--- src/rtl/noc_flit_pkg.sv ---
// Shared flit field layout, flit struct and sink FSM state encoding for the
// NoC traffic-test endpoints.
package noc_flit_pkg;

   localparam int FLIT_W   = 20;
   localparam int SRC_LSB  = 12;
   localparam int SEQ_LSB  = 4;
   localparam int DEST_LSB = 0;
   localparam int SRC_W    = 4;
   localparam int SEQ_W    = 8;
   localparam int DEST_W   = 4;

   typedef struct packed {
      logic [3:0]       ftype;
      logic [SRC_W-1:0] src;
      logic [SEQ_W-1:0] seq;
      logic [DEST_W-1:0] dest;
   } flit_t;

   typedef enum logic [1:0] {
      ST_IDLE,
      ST_RECV,
      ST_DONE,
      ST_STALL
   } state_t;

   function automatic logic [15:0] sat_inc(input logic [15:0] v);
      return (v == 16'hFFFF) ? v : v + 16'd1;
   endfunction

endpackage

--- src/rtl/seq_tracker.sv ---
// Per-source sequence tracker: 16 entries of expected-next sequence plus a
// seen bit; flags a gap or repeat and resyncs to received + 1.
module seq_tracker
   import noc_flit_pkg::*;
(
   input  logic             clk,
   input  logic             rst,
   input  logic             in_valid,
   input  logic [SRC_W-1:0] src,
   input  logic [SEQ_W-1:0] seq,
   output logic             mismatch
);

   logic [SEQ_W-1:0] expect_seq [16];
   logic [15:0]      seen;
   logic [SEQ_W-1:0] want;

   // Read is combinational, so an entry written at edge N is already the
   // value checked at edge N+1: back-to-back flits from one source bypass.
   always_comb begin
      want = seen[src] ? expect_seq[src] : 8'h01;
   end

   assign mismatch = in_valid && (seq != want);

   genvar gi;
   generate
      for (gi = 0; gi < 16; gi++) begin : g_entry
         always_ff @(posedge clk or posedge rst) begin
            if (rst) begin
               seen[gi]       <= 1'b0;
               expect_seq[gi] <= '0;
            end else if (in_valid && (src == SRC_W'(gi))) begin
               seen[gi]       <= 1'b1;
               expect_seq[gi] <= seq + 8'd1;
            end
         end
      end
   endgenerate

endmodule

--- config.mk ---
export PLATFORM = asap7
export DESIGN_NAME = seq_tracker
export DESIGN_NICKNAME = d
export VERILOG_FILES = /design/src/rtl/noc_flit_pkg.sv /design/src/rtl/seq_tracker.sv
export SDC_FILE = /design/constraint.sdc
export NUM_CORES = 1
export LEC_CHECK = 0
export ABC_AREA = 1
export BUFFER_PORTS_ARGS = -buffer_cell BUFx2_ASAP7_75t_R
export CAP_MARGIN = 20
export CORE_AREA = 1 1 22 22.2
export CORNER = BC
export DETAILED_ROUTE_END_ITERATION = 7
export DIE_AREA = 0 0 23 23.2
export PLACE_DENSITY = 0.44
export SETUP_SLACK_MARGIN = 5.0
export SLEW_MARGIN = 20
export SYNTH_ARGS = -nofsm -noshare
export SYNTH_HDL_FRONTEND = slang
export SYNTH_SLANG_ARGS = --single-unit
export TNS_END_PERCENT = 100
--- constraint.sdc ---
# times in ps, capacitances in fF
create_clock -name clk -period 340 [get_ports clk]
set_input_delay 68 -clock clk [delete_from_list [all_inputs] [get_ports clk]]
set_output_delay 68 -clock clk [all_outputs]
set_load 1 [all_outputs]
; Word-level counts from Yosys, hierarchy flattened
; Cells that the tools add are included.
[word_totals]
reg_bits = 144
latch_bits = 0
ramBits = 0
rom_bits = 0
inputBits = 15
output_inout_bits = 1
wordCells = 76
memories = 0
[op_classes]
add_sub_neg = 1
mul = 0
div_mod_pow = 0
order_cmp = 2
n_eq_ne = 16
shifts = 0
n_mux = 6
bitwise = 1
n_reduce_logical = 18
[ops]
columns = operator, n
row1 = binary-select mux 8 bit (select 4 bit), 1
row2 = "== test 4 bit, second input constant", 8
row3 = two-way mux 8 bit, 3
row4 = logical AND 1 bit, 17
row5 = "== test 4 x 3 -> 1 bit, second input constant", 4
row6 = "adder 8 x 1 -> 8 bit, second input constant", 1
row7 = "== test 4 x 2 -> 1 bit, second input constant", 2
row8 = inequality test 8 bit, 1
row9 = ">= comparator 5 bit, second input constant", 1
row10 = "less-than comparator 4 x 5 -> 1 bit, second input constant", 1
row11 = inverter 4 -> 5 bit, 1
row12 = binary-select mux 1 bit (select 4 bit), 1
row13 = "== test 4 x 1 -> 1 bit, second input constant", 1
row14 = logical NOT 4 bit, 1
row15 = two-way mux 1 bit, 1

; Longest topological paths before layout
; Gate-level depths: netlist (run 1).
[logic_depth]
depth_word = 7
mapped_depth = 14
mapped_depth_nobuf = 12

; Worst setup path before layout (run 1)
; No wires, ideal clock.
[synth_path]
path_kind = input -> output
startpoint = input port src[0]
endpoint = output port mismatch
arrival_time_ps = 226.3
required_ps = 272.0
slack_ps = 45.7
path_stages = 13
n_path_buf = 2
cell_sequence = BUFx6f > INVx4 > BUFx12f > NOR2x1 > OAI21x1 > AOI21x1 > NOR2x1 > NAND2x2 > NAND2x1 > XOR2x2 > NAND2x1 > NOR2x1 > AOI21x1
[synth_via]
elab_chain_cells = 7
word_cells_on_any_way = 9
classes_between = 1 x eq/ne / 6 x mux / 1 x bitwise / 1 x reduce/logical
[synth_rtl]
columns = element, line_no
row1 = start: declaration, seq_tracker.sv:9  ; input logic [SRC_W-1:0] src,
row2 = inverter 4 -> 5 bit (implied by the code), seq_tracker.sv:21  ; want = seen[src] ? expect_seq[src] : 8'h01;
row3 = binary-select mux 8 bit (select 4 bit), seq_tracker.sv:21
row4 = two-way mux 8 bit (implied by the code) (2 in a row), seq_tracker.sv:21
row5 = two-way mux 8 bit (*), seq_tracker.sv:21
row6 = inequality test 8 bit (*), seq_tracker.sv:24  ; assign mismatch = in_valid && (seq != want);
row7 = logical AND 1 bit (*), seq_tracker.sv:24
row8 = end: declaration, seq_tracker.sv:11  ; output logic mismatch
; Mark *: on every way between the ends. The rest lies on a longest branch, timed or not. The select of a mux whose other input is x is not followed.

; Final worst setup path (run 1)
; Same ends and word-level chain as after synthesis.

==> results of run 1 <==
[through the flow]
step                      total power (uW)  util (%)
after floorplan                       1440         -
after global placement                1520      32.5
after detailed placement              1520      32.5
after CTS                             2150      33.7
after global routing                  2220      34.2
final                                 2150      34.2
[cell usage after synthesis, types with 2 or more instances]
cell,n,area share [%]
AND2x2_ASAP7_75t_R,44,2.9
AND2x4_ASAP7_75t_R,8,0.89
AND3x1_ASAP7_75t_R,21,1.4
AO21x1_ASAP7_75t_R,113,7.5
AOI21x1_ASAP7_75t_R,87,7.7
BUFx12f_ASAP7_75t_R,2,0.40
BUFx2_ASAP7_75t_R,31,1.7
BUFx3_ASAP7_75t_R,10,0.67
BUFx4f_ASAP7_75t_R,3,0.27
BUFx6f_ASAP7_75t_R,10,1.1
DFFASRHQNx1_ASAP7_75t_R,144,42
INVx1_ASAP7_75t_R,75,2.5
INVx2_ASAP7_75t_R,16,0.71
INVx4_ASAP7_75t_R,2,0.13
NAND2x1_ASAP7_75t_R,51,3.4
NAND2x2_ASAP7_75t_R,3,0.33
NAND3x1_ASAP7_75t_R,4,0.49
NOR2x1_ASAP7_75t_R,185,12
NOR2x2_ASAP7_75t_R,2,0.22
OAI21x1_ASAP7_75t_R,134,12
XNOR2x2_ASAP7_75t_R,3,0.37
XOR2x2_ASAP7_75t_R,6,0.73
[flip-flops by register name, indices dropped and copies added (netlist names)]
signal / cells
seen: 16
expect_seq: 128
[what timing repair did]
| item | CTS | global route |
|---|---|---|
| cloned | 0 | 2 |
| endpoints found under the setup margin | 1 | 1 |
| pin swaps | 11 | 20 |
| gates resized for setup | 3 | 21 |
| setup buffers | 1 | 6 |
[critical path, delay by kind of cell]
kind	cells	cell delay, ps
AO/OA/AOI/OAI	3	30
XOR/XNOR	1	25
buffers and inverters	5	89
AND/OR/NAND/NOR	6	56
[per-layer routing]
| layer | routed length [um] | track usage (%) |
|---|---|---|
| M2 | 1520 | 19.5 |
| M6 | 0 | 0 |
| M5 | 30 | 1.20 |
| M4 | 216 | 2.21 |
| M3 | 1700 | 15.9 |
| M7 | 0 | 0 |
[area by class of cell]
| class | instances | share of cell area, % |
|---|---|---|
| inverters | 95 | 3.21 |
| multi-input cells | 663 | 44.1 |
| clock buffers | 20 | 2.59 |
| tie cells | 144 | 4.18 |
| flip-flops and latches | 144 | 36.2 |
| clock inverters | 12 | 0.658 |
| well taps | 156 | 3.02 |
| repair buffers | 77 | 6.01 |
[power by group through the flow]
stage          clock network (uW)  logic, uW  registers, uW
2_1_floorplan                   0        558            879
3_3_place_gp                    0        626            894
3_5_place_dp                    0        628            893
4_1_cts                       636        634            881
5_1_grt                       656        675            889
6_report                      625        641            880
[cell families after synthesis]
| logic type | synth area share, % |
|---|---|
| and+or+nand+nor | 22.1 |
| AOI/OAI and AO/OA | 27.2 |
| xor gates and xnor gates | 1.24 |
| DFF | 41.7 |
| other | 0.0334 |
| buffers and inverters | 7.76 |
[worst paths after layout]
path,from,endpoint,slack [ps],cells after the start
max in group asynchronous,rst,expect_seq[63],212,3
min in group clk,in_valid,expect_seq[24],47,3
worst min register to register,seen[12],seen[12],48,2
worst max-delay path,src[0],mismatch,-12,15
worst max register to register,expect_seq[127],expect_seq[127],251,2
worst min-delay path,rst,expect_seq[119],21,2
==> summary.txt, run 1 <==
Floorplanning
  – Area inside the core boundary: 441 um2
  – Die Span X: 23 um
  – Core Rows: 78
  – Initial standard-cell utilization of the core: 29.7%
  – Area enclosed by the die boundary: 534 um2
  – I/O pins: 16
  – Die outline height: 23.2 um

Drt
  – Detailed-route DRC error count: 0
  – Detailed router's first-iteration violation count: 164
  – Antenna violation net count after detailed routing: 0
  – Wire per inst: 2.64 um
  – Via/cell ratio: 6.90
  – Overall via count from detail_route: 9050
  – Detailed Routing Iterations Pass 1: 5
  – Sum of routed wire length over all layers: 3460 um

Cells and area
  – Sequential cell area in the final layout: 54.6 um2
  – Design area: 151 um2
  – Total area of multi-input combinational cells: 66.5 um2
  – Fraction of layout instances using a drive strength above 1: 17.2%
  – NumNets Final: 1157
  – Filler-free cell count of the finished design: 1311
  – Most frequent cells in the layout: NOR2x1_ASAP7_75t_R, DFFASRHQNx1_ASAP7_75t_R, TIEHIx1_ASAP7_75t_R
  – Most common cell after layout, fill and taps aside: NOR2x1_ASAP7_75t_R
  – Filler cells: 2140
  – Final antenna diode count: 0
  – Syn-to-layout area delta: 15.0%

Timing
  – Min Clock Period, post-route: 352 ps
  – Number of failing setup endpoints in the final timing report: 1
  – Post-route worst hold slack: 20.8 ps
  – Fin Clk Skew: 0 ps
  – Final-report max-slew violation count: 0
  – Post-route clock period utilization: 103%
  – Final hold violation count: 0
  – Transition at the pin with the smallest max-transition slack: 156 ps
  – Fmax: 2840 MHz
  – Setup slack after layout: -11.9 ps
  – Worst-case headroom to the max-slew limit: 51.2%
  – Fin Setup TNS: -11.9 ps
  – Unrepaired setup endpoints after global routing: true

Clock network
  – Number of clock buffers inserted by TritonCTS: 17
  – Buffer type at the clock tree root: BUFx4_ASAP7_75t_R
  – Deepest level of the CTS H-tree: 4
  – Skew-Pair Late Insertion Delay: 65 ps
  – Number of hold-repair buffers added at the cts stage: 0
  – Clock tree from TritonCTS: built
  – CTS clock-pin slew for the worst setup and hold paths: 12 ps
  – Sink Count: 144
  – Maximum clock insertion buffer count: 2

Synth
  – Synthesized cell area: 131 um2
  – Async set or reset register ratio after synthesis: 100%
  – Register bit count reported by yosys: 144
  – Number of unique standard cell types used by synthesis: 28
  – Synthesized area per cell: 0.136 um2
  – Cell count after synthesis: 960
  – Yosys Warn Count: 1
  – Part of the Yosys area used for sequential elements: 41.7%
  – Dominant synthesized flop cell: DFFASRHQNx1_ASAP7_75t_R

Placed design
  – Placer's final routability congestion estimate: 0.577
  – Number of instances in the placed design: 1270
  – Post-detailed-placement half-perimeter wirelength: 2350 um
  – Count of port buffers added during placement: 15
  – Worst Setup Slack post-DPL: -2.74 ps
  – Post-placement cell area: 143 um2

Power
  – Cell internal pwr: 1390 uW
  – Reported leakage power: 0.0726 uW
  – Power share of the sequential group: 41.0%
  – Combinational fraction of design power: 29.9%
  – Fraction of power consumed by the clock network: 29.1%
  – Net switching power of the design: 756 uW
  – Power density of the placed cells: 14200 nW/um2
  – Worst vdd rail ir drop: 3540 uV
  – Fraction of power spent switching nets: 35.3%

Setup path
  – Startpoint type of the worst setup path: input pin
  – Element type at the critical path end: output pin
  – Endpoint required time on the critical path: 272 ps
  – Largest fanout of any net on the critical path: 12
  – Crit path cell chain: BUFx3 > BUFx12f > BUFx12f > BUFx3 > NOR2x1 > OAI21x1 > AOI21x1 > NOR2x1 > NAND2x1 > NAND2x1 > XOR2x2 > NAND2x1 > NOR2x1 > AOI21x1 > BUFx3
  – Signal arrival time at the worst endpoint: 284 ps
  – Worst setup path category: in2out
  – Delay contributed by the slowest stage of the critical path: 25 ps
  – Crit path max-delay cell type: XOR2x2_ASAP7_75t_R

Run status
  – Violated checks: negative setup slack
  – Outcome: finished, violations left

Run
  – Max-Cap Viols: 0

GRT
  – Total global routing track utilization: 7.95%
  – Via count of the first global-routing pass: 8092
  – Overflow left after global routing: 0
  – Global-route wire length before repair: 5070 um
  – Pin count of the biggest net entering global routing: 63

Min path
  – Worst hold path type: in2async
(Power assumes the default switching activity.)
==> run 2, diff against run 1 <==
--- a/config.mk
+++ b/config.mk
@@ -8,11 +8,11 @@
 export ABC_AREA = 1
 export BUFFER_PORTS_ARGS = -buffer_cell BUFx2_ASAP7_75t_R
 export CAP_MARGIN = 20
-export CORE_AREA = 1 1 22 22.2
+export CORE_AREA = 1 1 16.3 16.5
 export CORNER = BC
 export DETAILED_ROUTE_END_ITERATION = 7
-export DIE_AREA = 0 0 23 23.2
-export PLACE_DENSITY = 0.44
+export DIE_AREA = 0 0 17.3 17.5
+export PLACE_DENSITY = 0.74
 export SETUP_SLACK_MARGIN = 5.0
 export SLEW_MARGIN = 20
 export SYNTH_ARGS = -nofsm -noshare
==> run 2 against run 1 <==
Net effect: the run now ends clean; maximum frequency is 5.4% higher; total power decreased by 1.4%; worst setup slack better by 18 ps; largest cell class unchanged; highest routed layer unchanged.
==> summary.txt, run 2 (synthesis results as in run 1) <==
Cells and area
  – Most common cell after layout, fill and taps aside: NOR2x1_ASAP7_75t_R
  – NumNets Final: 1142 (-1.3%)
  – Flip-flop count of the largest register, all copies and words added: 128 (unchanged)
  – Top flop regs: expect_seq: 128 flops, seen: 16 flops
  – Most flop-heavy register: expect_seq
  – Most frequent cells in the layout: NOR2x1_ASAP7_75t_R, DFFASRHQNx1_ASAP7_75t_R, TIEHIx1_ASAP7_75t_R
  – Final antenna diode count: 0 (unchanged)
  – Fraction of layout instances using a drive strength above 1: 16.1% (-1.1 points)
  – Syn-to-layout area delta: 12.5%

Drt
  – Detailed router's first-iteration violation count: 137 (-16%)
  – Detailed Routing Iterations Pass 1: 3 (-2)
  – Via/cell ratio: 7.07 (+2.4%)
  – Antenna violation net count after detailed routing: 0 (unchanged)
  – Sum of M3 wire segment lengths after detailed routing: 1360 um (-20%)
  – Detailed-route DRC error count: 0 (unchanged)
  – Wire per inst: 2.17 um (-18%)
  – Sum of routed wire length over all layers: 2720 um (-21%)
  – Overall via count from detail_route: 8866 (-2.0%)
  – Wl on M2: 1050 um (-31%)
  – Routed length on M4: 290 um (+34%)

Timing
  – Final hold violation count: 0 (unchanged)
  – Fin Clk Skew: 0 ps (unchanged)
  – Transition at the pin with the smallest max-transition slack: 155 ps (-0.845 ps)
  – Setup slack after layout: 6.16 ps (+18.0 ps)
  – Fmax: 3000 MHz (+5.4%)
  – Post-route clock period utilization: 98.2% (-5.3 points)
  – Fin Setup TNS: 0 ps (+11.9 ps)
  – Final-report max-slew violation count: 0 (unchanged)
  – Number of failing setup endpoints in the final timing report: 0 (-1)
  – Unrepaired setup endpoints after global routing: true
  – Min Clock Period, post-route: 334 ps (-18.0 ps)
  – Post-route worst hold slack: 19.1 ps (-1.64 ps)
  – Worst-case headroom to the max-slew limit: 51.4% (+0.26 points)

Power
  – Reported leakage power: 0.0706 uW (-2.8%)
  – Fraction of power spent switching nets: 34.8% (-0.44 points)
  – Power density of the placed cells: 14400 nW/um2 (+0.87%)
  – Power share of the sequential group: 41.6% (+0.6 points)
  – Cell internal pwr: 1380 uW (-0.73%)
  – Combinational fraction of design power: 29.4% (-0.5 points)
  – Fraction of power consumed by the clock network: 29.0% (about the same)
  – Worst vdd rail ir drop: 5110 uV (+44%)
  – Net switching power of the design: 737 uW (-2.6%)
  – Power Total: 2120 uW (-1.4%)

Clock network
  – Skew-Pair Late Insertion Delay: 62 ps (-3 ps)
  – Clock tree from TritonCTS: built
  – Number of hold-repair buffers added at the cts stage: 0 (unchanged)
  – CTS clock-pin slew for the worst setup and hold paths: 12 ps (about the same)
  – Deepest level of the CTS H-tree: 4 (unchanged)
  – Buffer type at the clock tree root: BUFx4_ASAP7_75t_R
  – Sink Count: 144 (unchanged)
  – Number of clock buffers inserted by TritonCTS: 17 (unchanged)
  – Maximum clock insertion buffer count: 2 (unchanged)

GRT
  – Global-route wire length before repair: 4310 um (-15%)
  – Total global routing track utilization: 11.2% (+3.3 points)
  – Pin count of the biggest net entering global routing: 51 (-19%)
  – Via count of the first global-routing pass: 7953 (-1.7%)
  – Overflow left after global routing: 0 (unchanged)

Run status
  – Outcome: complete, no violations

Setup path
  – Signal arrival time at the worst endpoint: 266 ps (-18 ps)
  – Delay contributed by the slowest stage of the critical path: 21 ps (-4 ps)
  – Family with the most delay on the worst path: buffers and inverters
  – WP buf/inv: 5 (unchanged)
  – Largest fanout of any net on the critical path: 17 (+5)
  – Worst setup path category: in2out
  – Element type at the critical path end: output pin
  – Crit path cell chain: BUFx4f > BUFx12f > BUFx4f > NOR2x1 > OAI21x1 > INVx1 > OAI21x1 > NAND2x1 > NOR2x1 > OAI21x1 > NAND2x1 > NAND2x1 > NOR2x1 > AOI21x1 > BUFx3
  – Crit path max-delay cell type: BUFx4f_ASAP7_75t_R
  – Endpoint required time on the critical path: 272 ps (about the same)
  – Startpoint type of the worst setup path: input pin

Min path
  – Worst hold path type: in2async

Floorplanning
  – Area inside the core boundary: 234 um2 (-47%)
  – Core Rows: 57 (-27%)
  – I/O pins: 16 (unchanged)
  – Area enclosed by the die boundary: 303 um2 (-43%)
  – Die outline height: 17.5 um (-25%)
  – Die Span X: 17.3 um (-25%)
  – Initial standard-cell utilization of the core: 55.9% (+26 points)

Placed design
  – Post-detailed-placement half-perimeter wirelength: 1940 um (-18%)
  – Placer's final routability congestion estimate: 0.589 (+2.0%)
  – Worst Setup Slack post-DPL: 3.99 ps (+6.73 ps)
  – Count of port buffers added during placement: 15 (unchanged)

Run
  – Max-Cap Viols: 0 (unchanged)
run 2: changes by cell type in the layout (fill, tap and decap cells not counted), sizes merged:
cell / previous run / this run
BUF: 97 / 83
INV: 106 / 105
run 2: metal layers:
metal | vias to the layer above | share of wire, % | GRT usage [%]
M1 | 3285 | - | -
M6 | 0 | 0 | 0
M5 | 0 | 0.74 | 1.58
M7 | - | 0 | 0
M3 | 570 | 50 | 22.3
M2 | 4988 | 39 | 28.9
M4 | 23 | 11 | 2.25
run 2: path summary, 6_finish.rpt:
kind                                start         endpoint  slack, ps  cells after the start
setup / recovery                   src[0]         mismatch          6                     15
hold / removal                        rst   expect_seq[79]         19                      2
setup reg to reg           expect_seq[39]   expect_seq[39]        251                      2
hold reg to reg                   seen[8]          seen[8]         48                      2
max in group asynchronous             rst  expect_seq[125]        219                      3
min in group clk                   src[3]         seen[15]         47                      3
run 2: cell type report:
| class | count | area (um2) |
|---|---|---|
| inverters | 95 | 4.67 |
| flip-flops and latches | 144 | 54.6 |
| well taps | 114 | 3.32 |
| repair buffers | 62 | 7.01 |
| clock buffers | 21 | 3.92 |
| tie cells | 144 | 6.30 |
| fillers | 1303 | 87.0 |
| multi-input cells | 663 | 66.4 |
| clock inverters | 11 | 1.18 |
run 2: per-stage QoR:
stage,instances,cell area [um2],utilization [%]
CTS,1250,147,62.5
global route,1254,147,62.9
global placement,1218,141,60.3
finish,1254,147,62.9
detailed placement,1218,141,60.3
floorplan,1103,137,-
run 2: repair_timing:
action | CTS | global route
endpoints found under the setup margin | 1 | 1
setup buffers | 0 | 4
resized for setup | 5 | 9
pin swaps | 1 | 15
run 2: power groups by stage:
stage / clock [uW] / combinational [uW] / sequential (uW)
6_report: 613 / 623 / 880
5_1_grt: 636 / 653 / 888
4_1_cts: 615 / 615 / 879
3_5_place_dp: 0 / 612 / 890
2_1_floorplan: 0 / 558 / 879
3_3_place_gp: 0 / 606 / 889
run 2: worst reg2reg max path: cells and delay by family (launching register included):
kind               cells  stage delay [ps]
DFF                    1               47
AOI/OAI and AO/OA      1                9
and+or+nand+nor        1               20
